**src/rtl/mem_access_unit_if.sv**
```systemverilog
`default_nettype none
// ============================================================================
//  Module   : mem_access_unit_if
//  Purpose  : Request/response and datamem bus bundle for mem_access_unit.
//             master = pipeline/memory side, slave = the access unit.
//  Revision : 1.0  initial release
// ============================================================================
interface mem_access_unit_if #(
    parameter int ADDR_W = 10
);
    logic              req_valid;
    logic              req_ready;
    logic              req_write;
    logic [1:0]        req_size;
    logic              req_signed;
    logic [31:0]       req_addr;
    logic [31:0]       req_wdata;
    logic              resp_valid;
    logic [31:0]       resp_rdata;
    logic              resp_err;
    logic              readMem;
    logic              writeMem;
    logic [ADDR_W-1:0] R_addr;
    logic [ADDR_W-1:0] W_addr;
    logic [31:0]       W_data;
    logic [31:0]       R_data;

    modport master (
        output req_valid, req_write, req_size, req_signed, req_addr, req_wdata, R_data,
        input  req_ready, resp_valid, resp_rdata, resp_err,
        input  readMem, writeMem, R_addr, W_addr, W_data
    );

    modport slave (
        input  req_valid, req_write, req_size, req_signed, req_addr, req_wdata, R_data,
        output req_ready, resp_valid, resp_rdata, resp_err,
        output readMem, writeMem, R_addr, W_addr, W_data
    );
endinterface
`default_nettype wire

```
**src/rtl/mem_access_unit.sv**
```systemverilog
`default_nettype none
// ============================================================================
//  Module   : mem_access_unit
//  Purpose  : Load/store initiator between the MEM stage and word-only
//             datamem. Byte/halfword stores use read-modify-write; loads are
//             lane-extracted and sign/zero-extended; misaligned accesses and
//             the reserved size return an error response.
//  Config   : MEM_ACCESS_SUBWORD_EN enables byte/half accesses; without it
//             only word accesses are legal.
//  Revision : 1.0  initial release
// ============================================================================
module mem_access_unit #(
    parameter int ADDR_W = 10
) (
    input  wire logic           clk,
    input  wire logic           rst,
    mem_access_unit_if.slave    bus
);

    typedef enum logic [2:0] {
        S_IDLE      = 3'd0,
        S_READ      = 3'd1,
        S_WRITE     = 3'd2,
`ifdef MEM_ACCESS_SUBWORD_EN
        S_RMW_READ  = 3'd3,
        S_RMW_WRITE = 3'd4,
`endif
        S_RESP      = 3'd5
    } state_t;

    localparam logic [1:0] c_SIZE_BYTE = 2'b00;
    localparam logic [1:0] c_SIZE_HALF = 2'b01;
    localparam logic [1:0] c_SIZE_WORD = 2'b10;

    state_t             r_state;
    logic               r_read_mem;
    logic               r_write_mem;
    logic [ADDR_W-1:0]  r_raddr;
    logic [ADDR_W-1:0]  r_waddr;
    logic [31:0]        r_wdata_out;
    logic               r_resp_valid;
    logic               r_resp_err;
    logic [31:0]        r_resp_rdata;

    logic               w_hs;
    logic               w_err;
    logic [ADDR_W-1:0]  w_index;
    logic [31:0]        w_load_data;

`ifdef MEM_ACCESS_SUBWORD_EN
    // Request fields only needed after the handshake for sub-word handling
    logic [ADDR_W-1:0]  r_index;
    logic [1:0]         r_size;
    logic [1:0]         r_off;
    logic               r_signed;
    logic [31:0]        r_wdata;
    logic [7:0]         w_byte;
    logic [15:0]        w_half;
    logic [31:0]        w_merge_data;
`endif

    // High address bits wrap by design; the sign flag matters only for sub-word loads
    logic w_unused_inputs;
`ifdef MEM_ACCESS_SUBWORD_EN
    assign w_unused_inputs = &{1'b0, bus.req_addr[31:ADDR_W+2]};
`else
    assign w_unused_inputs = &{1'b0, bus.req_addr[31:ADDR_W+2], bus.req_signed};
`endif

    assign bus.req_ready  = (r_state == S_IDLE);
    assign bus.readMem    = r_read_mem;
    assign bus.writeMem   = r_write_mem;
    assign bus.R_addr     = r_raddr;
    assign bus.W_addr     = r_waddr;
    assign bus.W_data     = r_wdata_out;
    assign bus.resp_valid = r_resp_valid;
    assign bus.resp_err   = r_resp_err;
    assign bus.resp_rdata = r_resp_rdata;

    assign w_hs    = bus.req_valid & (r_state == S_IDLE);
    assign w_index = bus.req_addr[ADDR_W+1:2];

    // Reject reserved size and misaligned addresses before any memory access
    always_comb begin
        w_err = 1'b0;
`ifdef MEM_ACCESS_SUBWORD_EN
        case (bus.req_size)
            c_SIZE_BYTE: w_err = 1'b0;
            c_SIZE_HALF: w_err = bus.req_addr[0];
            c_SIZE_WORD: w_err = (bus.req_addr[1:0] != 2'b00);
            default:     w_err = 1'b1;
        endcase
`else
        w_err = (bus.req_size != c_SIZE_WORD) || (bus.req_addr[1:0] != 2'b00);
`endif
    end

    // Lane extraction / extension for loads and lane merge for RMW stores
    always_comb begin
        w_load_data = bus.R_data;
`ifdef MEM_ACCESS_SUBWORD_EN
        w_byte       = bus.R_data[{r_off, 3'b000} +: 8];
        w_half       = bus.R_data[{r_off[1], 4'b0000} +: 16];
        w_merge_data = bus.R_data;
        case (r_size)
            c_SIZE_BYTE: begin
                w_load_data = {{24{r_signed & w_byte[7]}}, w_byte};
                w_merge_data[{r_off, 3'b000} +: 8] = r_wdata[7:0];
            end
            c_SIZE_HALF: begin
                w_load_data = {{16{r_signed & w_half[15]}}, w_half};
                w_merge_data[{r_off[1], 4'b0000} +: 16] = r_wdata[15:0];
            end
            default: begin
                w_load_data = bus.R_data;
            end
        endcase
`endif
    end

    // Control FSM; every bus output is a one-cycle registered pulse defaulting to 0
    always_ff @(posedge clk) begin
        if (rst) begin
            r_state      <= S_IDLE;
            r_read_mem   <= 1'b0;
            r_write_mem  <= 1'b0;
            r_raddr      <= '0;
            r_waddr      <= '0;
            r_wdata_out  <= '0;
            r_resp_valid <= 1'b0;
            r_resp_err   <= 1'b0;
            r_resp_rdata <= '0;
`ifdef MEM_ACCESS_SUBWORD_EN
            r_index      <= '0;
            r_size       <= '0;
            r_off        <= '0;
            r_signed     <= 1'b0;
            r_wdata      <= '0;
`endif
        end else begin
            r_read_mem   <= 1'b0;
            r_write_mem  <= 1'b0;
            r_raddr      <= '0;
            r_waddr      <= '0;
            r_wdata_out  <= '0;
            r_resp_valid <= 1'b0;
            r_resp_err   <= 1'b0;
            r_resp_rdata <= '0;
            case (r_state)
                S_IDLE: begin
                    if (w_hs) begin
`ifdef MEM_ACCESS_SUBWORD_EN
                        r_index  <= w_index;
                        r_size   <= bus.req_size;
                        r_off    <= bus.req_addr[1:0];
                        r_signed <= bus.req_signed;
                        r_wdata  <= bus.req_wdata;
`endif
                        if (w_err) begin
                            r_state      <= S_RESP;
                            r_resp_valid <= 1'b1;
                            r_resp_err   <= 1'b1;
                        end else if (!bus.req_write) begin
                            r_state    <= S_READ;
                            r_read_mem <= 1'b1;
                            r_raddr    <= w_index;
`ifdef MEM_ACCESS_SUBWORD_EN
                        end else if (bus.req_size != c_SIZE_WORD) begin
                            r_state    <= S_RMW_READ;
                            r_read_mem <= 1'b1;
                            r_raddr    <= w_index;
`endif
                        end else begin
                            r_state     <= S_WRITE;
                            r_write_mem <= 1'b1;
                            r_waddr     <= w_index;
                            r_wdata_out <= bus.req_wdata;
                        end
                    end
                end
                S_READ: begin
                    r_state      <= S_RESP;
                    r_resp_valid <= 1'b1;
                    r_resp_rdata <= w_load_data;
                end
                S_WRITE: begin
                    r_state      <= S_RESP;
                    r_resp_valid <= 1'b1;
                end
`ifdef MEM_ACCESS_SUBWORD_EN
                S_RMW_READ: begin
                    r_state     <= S_RMW_WRITE;
                    r_write_mem <= 1'b1;
                    r_waddr     <= r_index;
                    r_wdata_out <= w_merge_data;
                end
                S_RMW_WRITE: begin
                    r_state      <= S_RESP;
                    r_resp_valid <= 1'b1;
                end
`endif
                S_RESP: begin
                    r_state <= S_IDLE;
                end
                default: begin
                    r_state <= S_IDLE;
                end
            endcase
        end
    end

endmodule
`default_nettype wire

```
**src/flat_wrapper.sv**
```systemverilog
// flat-port wrapper written by rule: the top's interface ports become plain ports
module mem_access_unit_flat 
#(
    parameter int ADDR_W = 10
)
  (clk, rst, bus_req_valid, bus_req_write, bus_req_size, bus_req_signed, bus_req_addr, bus_req_wdata, bus_R_data, bus_req_ready, bus_resp_valid, bus_resp_rdata, bus_resp_err, bus_readMem, bus_writeMem, bus_R_addr, bus_W_addr, bus_W_data);
  mem_access_unit_if #(.ADDR_W(ADDR_W)) bus_i ();
  input  wire logic clk;
  input  wire logic rst;
  input wire logic [$bits(bus_i.req_valid)-1:0] bus_req_valid;
  input wire logic [$bits(bus_i.req_write)-1:0] bus_req_write;
  input wire logic [$bits(bus_i.req_size)-1:0] bus_req_size;
  input wire logic [$bits(bus_i.req_signed)-1:0] bus_req_signed;
  input wire logic [$bits(bus_i.req_addr)-1:0] bus_req_addr;
  input wire logic [$bits(bus_i.req_wdata)-1:0] bus_req_wdata;
  input wire logic [$bits(bus_i.R_data)-1:0] bus_R_data;
  output wire logic [$bits(bus_i.req_ready)-1:0] bus_req_ready;
  output wire logic [$bits(bus_i.resp_valid)-1:0] bus_resp_valid;
  output wire logic [$bits(bus_i.resp_rdata)-1:0] bus_resp_rdata;
  output wire logic [$bits(bus_i.resp_err)-1:0] bus_resp_err;
  output wire logic [$bits(bus_i.readMem)-1:0] bus_readMem;
  output wire logic [$bits(bus_i.writeMem)-1:0] bus_writeMem;
  output wire logic [$bits(bus_i.R_addr)-1:0] bus_R_addr;
  output wire logic [$bits(bus_i.W_addr)-1:0] bus_W_addr;
  output wire logic [$bits(bus_i.W_data)-1:0] bus_W_data;
  assign bus_i.req_valid = bus_req_valid;
  assign bus_i.req_write = bus_req_write;
  assign bus_i.req_size = bus_req_size;
  assign bus_i.req_signed = bus_req_signed;
  assign bus_i.req_addr = bus_req_addr;
  assign bus_i.req_wdata = bus_req_wdata;
  assign bus_i.R_data = bus_R_data;
  assign bus_req_ready = bus_i.req_ready;
  assign bus_resp_valid = bus_i.resp_valid;
  assign bus_resp_rdata = bus_i.resp_rdata;
  assign bus_resp_err = bus_i.resp_err;
  assign bus_readMem = bus_i.readMem;
  assign bus_writeMem = bus_i.writeMem;
  assign bus_R_addr = bus_i.R_addr;
  assign bus_W_addr = bus_i.W_addr;
  assign bus_W_data = bus_i.W_data;
  mem_access_unit #(.ADDR_W(ADDR_W)) u_core (.clk(clk), .rst(rst), .bus(bus_i));
endmodule
```
**config.mk**
```make
export PLATFORM = asap7
export DESIGN_NAME = mem_access_unit_flat
export DESIGN_NICKNAME = d
export VERILOG_FILES = /design/src/rtl/mem_access_unit_if.sv /design/src/rtl/mem_access_unit.sv /design/src/flat_wrapper.sv
export SDC_FILE = /design/constraint.sdc
export NUM_CORES = 1
export LEC_CHECK = 0
export BUFFER_PORTS_ARGS = -buffer_cell BUFx2_ASAP7_75t_R
export CORE_UTILIZATION = 40
export CORNER = BC
export CTS_CLUSTER_DIAMETER = 50
export CTS_CLUSTER_SIZE = 12
export DETAILED_ROUTE_END_ITERATION = 10
export GPL_ROUTABILITY_DRIVEN = 1
export PLACE_DENSITY = 0.8
export SYNTH_ARGS = -nofsm -noshare
export SYNTH_HDL_FRONTEND = slang
export SYNTH_SLANG_ARGS = --single-unit
export TNS_END_PERCENT = 20
```
**constraint.sdc**
```tcl
# times in ps, capacitances in fF
create_clock -name clk -period 140 [get_ports clk]
set_input_delay 21 -clock clk [delete_from_list [all_inputs] [get_ports clk]]
set_output_delay 21 -clock clk [all_outputs]
set_load 0.5 [all_outputs]
```
Word level (Yosys, flattened, before mapping). Cells that the tools add are included.

Bits in latches: 0. Memories: 0. Memory bits (writable): 0. Output and inout port bits: 89. Register bits after elaboration: 91. Input bits: 103. Logic and storage cells: 36. Memory bits (read-only): 0.

Multipliers: 0. Reductions and logical operators: 9. Multiplexer cells: 9. Bitwise gates (word level): 5. Shifts and indexed selects: 0. Div/mod/pow operators: 0. Magnitude comparators: 0. Add/subtract/negate cells: 0. Eq/ne operators: 4.

Operator list (number): OR reduction 5 bit (2); 2-to-1 mux 3 bit (2); one-hot mux 3 bit (2 select lines) (1); OR reduction 2 bit (3); 2-to-1 mux 1 bit (4); NOT 1 bit (4); OR reduction 4 bit (1); == test 3 x 1 -> 1 bit (second input constant) (1); == test 3 x 2 -> 1 bit (second input constant) (1); zero test 3 bit (1); 2-to-1 mux 2 bit (1); inequality test 2 x 1 -> 1 bit (second input constant) (1); inequality test 2 bit (second input constant) (1); one-hot mux 1 bit (2 select lines) (1); nonzero test 2 bit (1); bitwise AND 1 bit (1); logical OR 1 bit (1).

Depth between registers and ports, before layout. Gate-level depths: netlist (run 1).

Word-level depth: 5. Gate-level depth with buffers: 5. Depth with buffers taken out: 3.

Least setup slack after synthesis (run 1). No wires, ideal clock.

Path type: register -> register. Start point: register u_core.r_state[0]. End point: register u_core.r_waddr[2], in the netlist u_core.bus.W_addr[2]. Stages on the path, launching flop included: 6. Required time: 124.6 ps. Data arrival time: 139.1 ps. Clock period less this slack: 154.6 ps. Path slack: -14.6 ps. Setup time: 15.4 ps. Path buffers: 2. Cells stage by stage: DFFHQNx1 -> AND3x4 -> AND3x4 -> BUFx12f -> BUFx12f -> AND4x1.

Word-level cells in the longest chain between the ends: 4. Elaborated cells between the ends (all ways): 5. Those cells by class: 3 x bitwise; 2 x reduce/logical.

RTL lines: start, declared (RTL line mem_access_unit.sv:35) `state_t r_state;`; start signal, assigned (RTL line mem_access_unit.sv:124) `r_state <= S_IDLE;`; start signal, assigned (RTL line mem_access_unit.sv:160) `r_state <= S_RESP;`; start signal, assigned (RTL line mem_access_unit.sv:164) `r_state <= S_READ;`; zero test 3 bit (*); named net bus_req_ready (RTL line flat_wrapper.sv:17) `output wire logic [$bits(bus_i.req_ready)-1:0] bus_req_ready;`; bitwise AND 1 bit (RTL line mem_access_unit.sv:80) `assign w_hs = bus.req_valid & (r_state == S_IDLE);`; NOT 1 bit (no line); OR reduction 5 bit (no line) (*); end signal, assigned (RTL line mem_access_unit.sv:176) `r_waddr <= w_index;`; end, declared (RTL line mem_access_unit.sv:39) `logic [ADDR_W-1:0] r_waddr;`.

Mark *: on every way through the listed nets, which the timed path passes. The rest lies on a longest branch. A chain may end at the register's enable or synchronous reset.

Worst setup path after layout (run 1).
Start point: register u_core.r_state[2]. End point: register u_core.r_wdata_out[26], in the netlist u_core.bus.W_data[26].

Word-level cells in the longest chain between the ends: 4. Elaborated cells between the ends (all ways): 5. Those cells by class: 3 x bitwise; 2 x reduce/logical.

RTL lines: zero test 3 bit (*) (RTL line mem_access_unit.sv:80, mem_access_unit.sv:149); bitwise AND 1 bit (RTL line mem_access_unit.sv:80); NOT 1 bit (no line); OR reduction 5 bit (no line) (*); end signal, assigned (RTL line mem_access_unit.sv:177) `r_wdata_out <= bus.req_wdata;`; end, declared (RTL line mem_access_unit.sv:40) `logic [31:0] r_wdata_out;`.

Mark *: on every way between the ends. The rest lies on a longest branch, timed or not.

==> results of run 1 <==
==> final timing paths <==
path	start	endpoint	cells after the start
worst min register to register	u_core.r_state[2]	u_core.bus.resp_valid	2
worst max register to register	u_core.r_state[2]	u_core.bus.W_data[26]	4
worst max-delay path	u_core.r_state[2]	u_core.bus.W_data[26]	4
worst min-delay path	bus_req_wdata[23]	u_core.bus.W_data[23]	4
==> per-stage QoR <==
stage | utilization | instance area [sq um] | hold slack, ps | total power [mW] | setup TNS (ps)
after global routing | 0.656 | 69.4 | 0.0889 | 1.85 | -1090
after global placement | 0.533 | 56.4 | 33.1 | 1.21 | -218
final | 0.656 | 69.4 | 3.91 | 1.80 | -769
after CTS | 0.627 | 66.4 | -18.7 | 1.77 | -526
after detailed placement | 0.533 | 56.4 | 33.3 | 1.22 | -356
after floorplan | - | 42.9 | 21.1 | 1.14 | -484
==> report_power, final <==
group | leakage, nW | switching [mW] | internal, mW
registers | 15.0 | 0.00754 | 1.00
clock network | 0.973 | 0.329 | 0.184
logic | 26.5 | 0.101 | 0.171
==> cell families after synthesis <==
family | after synthesis | share of synthesized area
AO/OA/AOI/OAI | 2 | 0.00544
buffers and inverters | 116 | 0.150
flip-flops | 91 | 0.619
AND/OR/NAND/NOR | 98 | 0.225
==> metal layers <==
metal	wire length (um)	track usage	vias to the layer above	share of wire
M5	80	0.0408	0	0.069
M7	0	0	-	0
M6	0	0	0	0
M3	543	0.175	288	0.47
M2	369	0.157	1875	0.32
M1	-	-	1581	-
M4	162	0.0548	87	0.14
==> critical path, stage by stage (launching register included) <==
cell and delay (ps):
DFFHQNx1 47, AND3x4 23, AND3x4 28, BUFx6f 20, AND4x1 25
==> cells in the mapped netlist (all sizes together) <==
cell type	count	area, sq um
DFFHQN	91	26.5
NAND2	1	0.0875
AND3	7	0.846
OA211	1	0.117
AND4	54	5.51
OR2	1	0.0875
BUF	21	2.29
AND2	33	2.89
OR5	1	0.117
AO32	1	0.117
OR4	1	0.102
INV	95	4.16
==> layout make-up <==
| cell class | count | area [sq um] |
|---|---|---|
| Fill cell | 481 | 36.4 |
| Sequential cell | 91 | 26.5 |
| Timing Repair Buffer | 334 | 25.3 |
| Multi-Input combinational cell | 100 | 9.87 |
| Inverter | 95 | 4.16 |
| Tap cell | 76 | 2.22 |
| Clock buffer | 13 | 1.15 |
| Clock inverter | 3 | 0.248 |
==> flip-flops by register name (all words and copies together), names as in the netlist <==
register               flops
u_core.bus.W_data         32
u_core.r_state             3
u_core.bus.R_addr         10
u_core.bus.resp_rdata     32
u_core.bus.readMem         1
u_core.bus.writeMem        1
u_core.bus.resp_valid      1
u_core.bus.resp_err        1
u_core.bus.W_addr         10
==> timing repair <==
action | in CTS | in global routing
pin swaps | 11 | 4
gates resized for setup | 3 | 6
endpoints found under the setup margin | 82 | 88
endpoints found under the hold margin | 86 | 25
hold buffers | 114 | 36
gates cloned | 1 | 2
==> flow_summary.yaml, run 1 <==
timing:
  worst_slack_ps: -15.3
  fin_crit_ps: 155
  finalHoldViolations: 0
  slew_viol_final: 0
  setup_violations: 89
  grt_setup_unrepaired: "true"
  fin_skew_ps: 4.33
  period_share: 1.11
  worst_slew_pin_slew_ps: 67.0
  slew_headroom: 0.791
  fmax_mhz: 6440
clock_tree:
  numCtsBuffers: 9
  clock_latency_ps: 48
  cts_tree: "built"
  cts_root_buf: "BUFx2"
  postCtsSetupBuffers: 0
  cts.clk_slew.worst_paths_ps: 31
  clockBufferDepth: 2
  htree_levels: 3
  clock_sinks: 91
critical_path:
  end_kind: "flop"
  cp.arrival_ps: 193
  crit_path_start_kind: "flop"
  r2r_slack_ps: -15
  required_ps: 178
  crit_type: "flop to flop"
  crit_fanout: 16
layout:
  drive_above_1_share: 0.608
  fin_cells: 712
  antenna_cells: 0
  syn_to_final_growth_pct: 62.0
  layout.nets: 734
  final_cell_mix: "BUFx2 (331), INVx1 (95), DFFHQNx1 (91)"
  final_common_cell: "BUFx2"
logic_synthesis:
  yosysWarnings: 1
  ys_seq_area_frac: 0.619
  syn_avg_cell_area_sq_um: 0.140
  ys_types: 14
  synth-seq-cells: 91
  netlist_area_sq_um: 42.9
  syn-num-nets: 410
  synth_cells: 307
global_route:
  grt_use_total: 0.0866
  grt_pass1_wl_mm: 1.67
  grt_max_degree: 36
  grt_pass1_vias: 3683
  overflow: 0
run_status:
  violations: "negative setup slack"
  outcome: "complete, but fails checks"
power_and_ir_drop:
  ir_drop_mv: 10.2
  power.density_nw_per_um2: 25900
  leakage_nw: 42.5
placement:
  port_buffers: 170
  dp_slack_ps: -7.41
  hpwl_um: 723
  gp_congestion: 0.553
  dp_cells: 543
die:
  coreArea_sq_um: 106
  io_pins: 192
  die_w_um: 12.4
  initial_core_util: 0.405
  dieArea_sq_um: 153
  die_h_um: 12.4
  rows: 38
min_path:
  holdCritPathClass: "input port to flop"
route:
  first_pass_iters: 4
  routed_via_density: 5.38
  drc: 0
  routed_wl_mm: 1.15
  drt_iter0_markers: 68
  vias: 3831
  wl_per_cell_um: 1.62
  ant_nets: 0
flow_run:
  cap_violations: 0
(Power assumes the default switching activity.)
==> run 2: changes to the inputs <==
--- a/config.mk
+++ b/config.mk
@@ -6,13 +6,14 @@
 export NUM_CORES = 1
 export LEC_CHECK = 0
 export BUFFER_PORTS_ARGS = -buffer_cell BUFx2_ASAP7_75t_R
-export CORE_UTILIZATION = 40
+export CORE_UTILIZATION = 30
 export CORNER = BC
 export CTS_CLUSTER_DIAMETER = 50
 export CTS_CLUSTER_SIZE = 12
 export DETAILED_ROUTE_END_ITERATION = 10
 export GPL_ROUTABILITY_DRIVEN = 1
-export PLACE_DENSITY = 0.8
+export HOLD_SLACK_MARGIN = 15.0
+export PLACE_DENSITY = 0.64
 export SYNTH_ARGS = -nofsm -noshare
 export SYNTH_HDL_FRONTEND = slang
 export SYNTH_SLANG_ARGS = --single-unit
==> run 2 against run 1 <==
The flow still finishes with violations (negative setup slack). First-iteration DRC count decreased by 8.8%. Setup slack improved by 7.5 ps. Highest routed layer unchanged. Hold slack better by 14 ps. Die area rose by 28%. Via count increased by 12%. Core utilization fell by 11 points. Total power is 7.8% higher.
==> flow_summary.yaml, run 2 (synthesis gave the netlist of run 1 again) <==
power_and_ir_drop:
  leakage_nw: 46.4
  power.density_nw_per_um2: 25500
  ir_drop_mv: 8.94
timing:
  slew_headroom: 0.786
  fin_crit_ps: 148
  worst_slack_ps: -7.80
  hold_slack_ps: 17.9
  finalHoldViolations: 0
  worst_slew_pin_slew_ps: 68.5
  period_share: 1.06
  fin_skew_ps: 3.03
  grt_setup_unrepaired: "true"
  setup_violations: 78
  slew_viol_final: 0
  fmax_mhz: 6770
die:
  die_h_um: 14.0
  coreArea_sq_um: 138
  dieArea_sq_um: 195
  initial_core_util: 0.311
  rows: 43
  io_pins: 192
  die_w_um: 14.0
placement:
  dp_cells: 551
  hpwl_um: 739
  port_buffers: 170
  dp_slack_ps: -7.20
  gp_congestion: 0.556
layout:
  register_area_sq_um: 26.5
  final_cell_mix: "BUFx2 (407), INVx1 (95), DFFHQNx1 (91)"
  fin_cells: 804
  layout.nets: 818
  multi_input_area_sq_um: 9.87
  final_common_cell: "BUFx2"
  syn_to_final_growth_pct: 77.4
  fill_cells: 627
  antenna_cells: 0
  drive_above_1_share: 0.653
critical_path:
  crit_cells: 2
  crit_fanout: 2
  cp.arrival_ps: 127
  slowest_stage: "DFFHQNx1"
  critPathMaxStageDelay_ps: 42
  crit_buf_inv: 1
  required_ps: 119
  crit_chain: "AND3x4 > BUFx6f"
  crit_path_start_kind: "flop"
  crit_type: "flop to primary output"
  rr_worst_depth: 4
  cp_top_family: "flip-flops"
  end_kind: "primary output"
route:
  drt_iter0_markers: 62
  ant_nets: 0
  routed_via_density: 5.32
  drc: 0
  routed_wl_mm: 1.31
  vias: 4276
  wl_m3_um: 646
  m2Wirelength_um: 439
  first_pass_iters: 4
  wl_m4_um: 129
  wl_per_cell_um: 1.63
global_route:
  grt_use_total: 0.0674
  grt_pass1_vias: 3658
  grt_pass1_wl_mm: 1.65
  grt_max_degree: 45
  overflow: 0
clock_tree:
  clock_latency_ps: 48
  numCtsBuffers: 9
  cts_root_buf: "BUFx4"
  cts_tree: "built"
  clockBufferDepth: 2
  htree_levels: 3
  cts.clk_slew.worst_paths_ps: 19
  clock_sinks: 91
run_status:
  outcome: "complete, but fails checks"
  violations: "negative setup slack"
min_path:
  holdCritPathClass: "input port to flop"
  holdPathStages: 5
flow_run:
  cap_violations: 0
run 2: changes by cell type in the layout (fill, tap and decap cells not counted), sizes merged:
cell  delta
BUF     +84
INV      -2
run 2: worst paths after layout:
path	from	end	slack, ps
worst min register to register	u_core.r_state[1]	u_core.bus.resp_valid	77
worst min-delay path	bus_req_wdata[2]	u_core.bus.W_data[2]	18
worst max register to register	u_core.r_state[2]	u_core.bus.W_data[9]	-7
worst max-delay path	u_core.r_state[1]	bus_req_ready	-8
run 2: stage by stage:
stage,setup TNS [ps],utilization,cell area [sq um],power [mW]
floorplan,-484,-,42.9,1.14
global placement,-277,0.410,56.5,1.21
detailed placement,-430,0.410,56.5,1.22
CTS,-235,0.487,67.1,1.87
global route,-725,0.551,76.0,1.98
finish,-293,0.551,76.0,1.94
run 2: timing repair:
action                                  CTS  global route
resized for setup                         6             0
hold buffers                            115           122
pin swaps                                20            13
endpoints found under the hold margin    91            89
cloned                                    1             0
endpoints found under the setup margin   79            88
setup buffers                             1             0
run 2: worst register-to-register path, stage by stage (launching register included):
cell and delay (ps):
DFFHQNx1 43, AND3x4 23, AND3x4 25, BUFx12f 20, AND4x1 27
run 2: final cells by class:
| type | instances | area share |
|---|---|---|
| Timing Repair Buffer | 418 | 0.412 |
| Sequential cell | 91 | 0.349 |
| Multi-Input combinational cell | 100 | 0.130 |
| Inverter | 95 | 0.0547 |
| Tap cell | 86 | 0.0330 |
| Clock buffer | 13 | 0.0207 |
| Clock inverter | 1 | 0.000959 |
run 2: power by group:
part / leakage [nW] / internal, mW / total, mW / switching, mW
combinational: 30.1 / 0.210 / 0.328 / 0.118
sequential: 15.0 / 1.00 / 1.01 / 0.00736
clock: 1.32 / 0.280 / 0.597 / 0.318
total: 46.4 / 1.49 / 1.94 / 0.443
run 2: metal layers:
layer | vias up | part of all wire | global-route usage
M7 | - | 0 | 0
M6 | 0 | 0 | 0
M5 | 0 | 0.075 | 0.0439
M4 | 99 | 0.098 | 0.0323
M3 | 319 | 0.49 | 0.126
M2 | 2111 | 0.33 | 0.131
M1 | 1747 | - | -
==> run 3: changes to the inputs <==
--- a/config.mk
+++ b/config.mk
@@ -8,6 +8,7 @@
 export BUFFER_PORTS_ARGS = -buffer_cell BUFx2_ASAP7_75t_R
 export CORE_UTILIZATION = 30
 export CORNER = BC
+export CTS_BUF_LIST = BUFx16f_ASAP7_75t_R
 export CTS_CLUSTER_DIAMETER = 50
 export CTS_CLUSTER_SIZE = 12
 export DETAILED_ROUTE_END_ITERATION = 10
==> run 3 against run 2 <==
The flow still finishes with violations (negative setup slack). Sequential share of layout area rose by 1.6 points. Sequential power is essentially flat. Via count is 9.3% lower. First-iteration DRC count decreased by 42%. Combinational power fell by 11%. Setup slack gained 4.0 ps. Sequential cell count unchanged. Critical path type is now flop to flop. Fmax is 2.8% higher.
==> flow_summary.yaml, run 3 (synthesis gave the netlist of run 1 again) <==
critical_path:
  cp.arrival_ps: 171
  reg2reg_to: "u_core.bus.resp_rdata[6]"
  crit_type: "flop to flop"
  r2r_slack_ps: -4
  required_ps: 167
  end_kind: "flop"
  crit_fanout: 8
  crit_path_start_kind: "flop"
  reg2reg_from: "u_core.r_state[0]"
  rr_worst_depth: 5
layout:
  syn_to_final_growth_pct: 69.7
  antenna_cells: 0
  drive_above_1_share: 0.613
  final_core_util: 0.527
  layout.nets: 740
  final_cell_mix: "BUFx2 (319), INVx1 (95), DFFHQNx1 (91)"
  final_common_cell: "BUFx2"
route:
  m2Wirelength_um: 423
  drt_iter0_markers: 36
  routed_wl_mm: 1.19
  wl_per_cell_um: 1.64
  wl_m3_um: 553
  wl_m4_um: 125
  vias: 3878
  top_layer: "M5"
  drc: 0
  routed_via_density: 5.34
  ant_nets: 0
  first_pass_iters: 3
power_and_ir_drop:
  p_int_mw: 1.80
  power.density_nw_per_um2: 31600
  netSwitchingPower_mw: 0.504
  sw_frac_of_total: 0.219
  p_total_mw: 2.30
  ir_drop_mv: 10.8
  pwr-share-clk: 0.427
  leakage_nw: 46.0
  combPwrFrac: 0.128
  seqPwrFrac: 0.445
timing:
  finalHoldViolations: 0
  period_share: 1.03
  slew_viol_final: 0
  fin_skew_ps: 3.53
  fin_crit_ps: 144
  worst_slew_pin_slew_ps: 94.2
  slew_headroom: 0.706
  grt_setup_unrepaired: "true"
  hold_slack_ps: 17.4
  setup_tns_ps: -115
  fmax_mhz: 6950
  setup_violations: 61
  worst_slack_ps: -3.81
global_route:
  overflow: 0
  grt_pass1_vias: 3631
  grt_use_total: 0.0673
  grt_pass1_wl_mm: 1.65
  grt_max_degree: 45
clock_tree:
  cts_tree: "built"
  clock_latency_ps: 38
  clock_sinks: 91
  cts_root_buf: "BUFx16f"
  clockBufferDepth: 2
  cts.clk_slew.worst_paths_ps: 10
  numCtsBuffers: 9
  htree_levels: 3
run_status:
  violations: "negative setup slack"
  outcome: "complete, but fails checks"
min_path:
  min-delay-start: "bus_req_write"
  holdPathStages: 3
  holdCritPathClass: "input port to flop"
  whs_endpoint: "u_core.r_state[1]"
placement:
  hpwl_um: 739
  gp_congestion: 0.556
  port_buffers: 170
  dp_slack_ps: -7.20
die:
  die_h_um: 14.0
  rows: 43
  die_w_um: 14.0
  io_pins: 192
  dieArea_sq_um: 195
  coreArea_sq_um: 138
  initial_core_util: 0.311
flow_run:
  cap_violations: 0
[run 3: cell count changes in the layout (fill, tap and decap cells not counted), moves of 2 or more]
| cell | delta |
|---|---|
| INVx2 | +4 |
| BUFx4 | -9 |
| BUFx2 | -88 |
| BUFx16f | +9 |
| BUFx12 | -2 |
| BUFx6f | +5 |
[run 3: power by group through the flow]
stage / registers [mW] / clock network, mW / logic [mW]
floorplan: 1.05 / 0 / 0.0920
global placement: 1.05 / 0 / 0.164
detailed placement: 1.05 / 0 / 0.166
CTS: 1.03 / 0.991 / 0.244
global route: 1.02 / 1.02 / 0.306
finish: 1.02 / 0.984 / 0.293
[run 3: metal layers]
| layer | GRT usage | vias up |
|---|---|---|
| M7 | 0 | - |
| M6 | 0 | 0 |
| M5 | 0.0439 | 0 |
| M4 | 0.0306 | 91 |
| M3 | 0.127 | 259 |
| M2 | 0.132 | 1935 |
| M1 | - | 1593 |
[run 3: worst max path at each step]
stage	end	start	slack (ps)	cells past startpoint
2_1_floorplan	u_core.bus.W_addr[2]	u_core.r_state[0]	-12	5
3_5_place_dp	u_core.bus.W_data[3]	u_core.r_state[2]	-7	4
3_3_place_gp	u_core.bus.W_data[4]	u_core.r_state[2]	-6	4
5_1_grt	u_core.bus.resp_rdata[21]	u_core.r_state[0]	-8	5
6_report	u_core.bus.resp_rdata[6]	u_core.r_state[0]	-4	5
4_1_cts	u_core.bus.resp_rdata[20]	u_core.r_state[0]	-4	5
[run 3: area by class of cell]
cell class / count / area [sq um]
inverters: 95 / 4.17
flip-flops and latches: 91 / 26.5
fillers: 646 / 65.2
clock buffers: 9 / 2.89
multi-input cells: 101 / 10.1
well taps: 86 / 2.51
clock inverters: 5 / 0.292
repair buffers: 339 / 26.2
[run 3: critical path: stages (launching register included)]
cell      delay (ps)
DFFHQNx1          39
BUFx3             19
INVx2              5
AND4x2            33
BUFx6f            19
AND2x2            15
[run 3: through the flow]
stage                     cells  area, sq um
after floorplan             307         42.9
after global placement      551         56.5
after detailed placement    551         56.5
after CTS                   681         68.5
after global routing        726         72.7
final                       726         72.7
[run 3: timing repair]
item                                   in CTS  in global routing
endpoints found under the hold margin      86                 18
setup buffers                               1                  1
gates resized for setup                     6                 23
pin swaps                                   7                 19
gates cloned                                1                  9
setup endpoints to repair                  78                 85
hold buffers                              114                 35
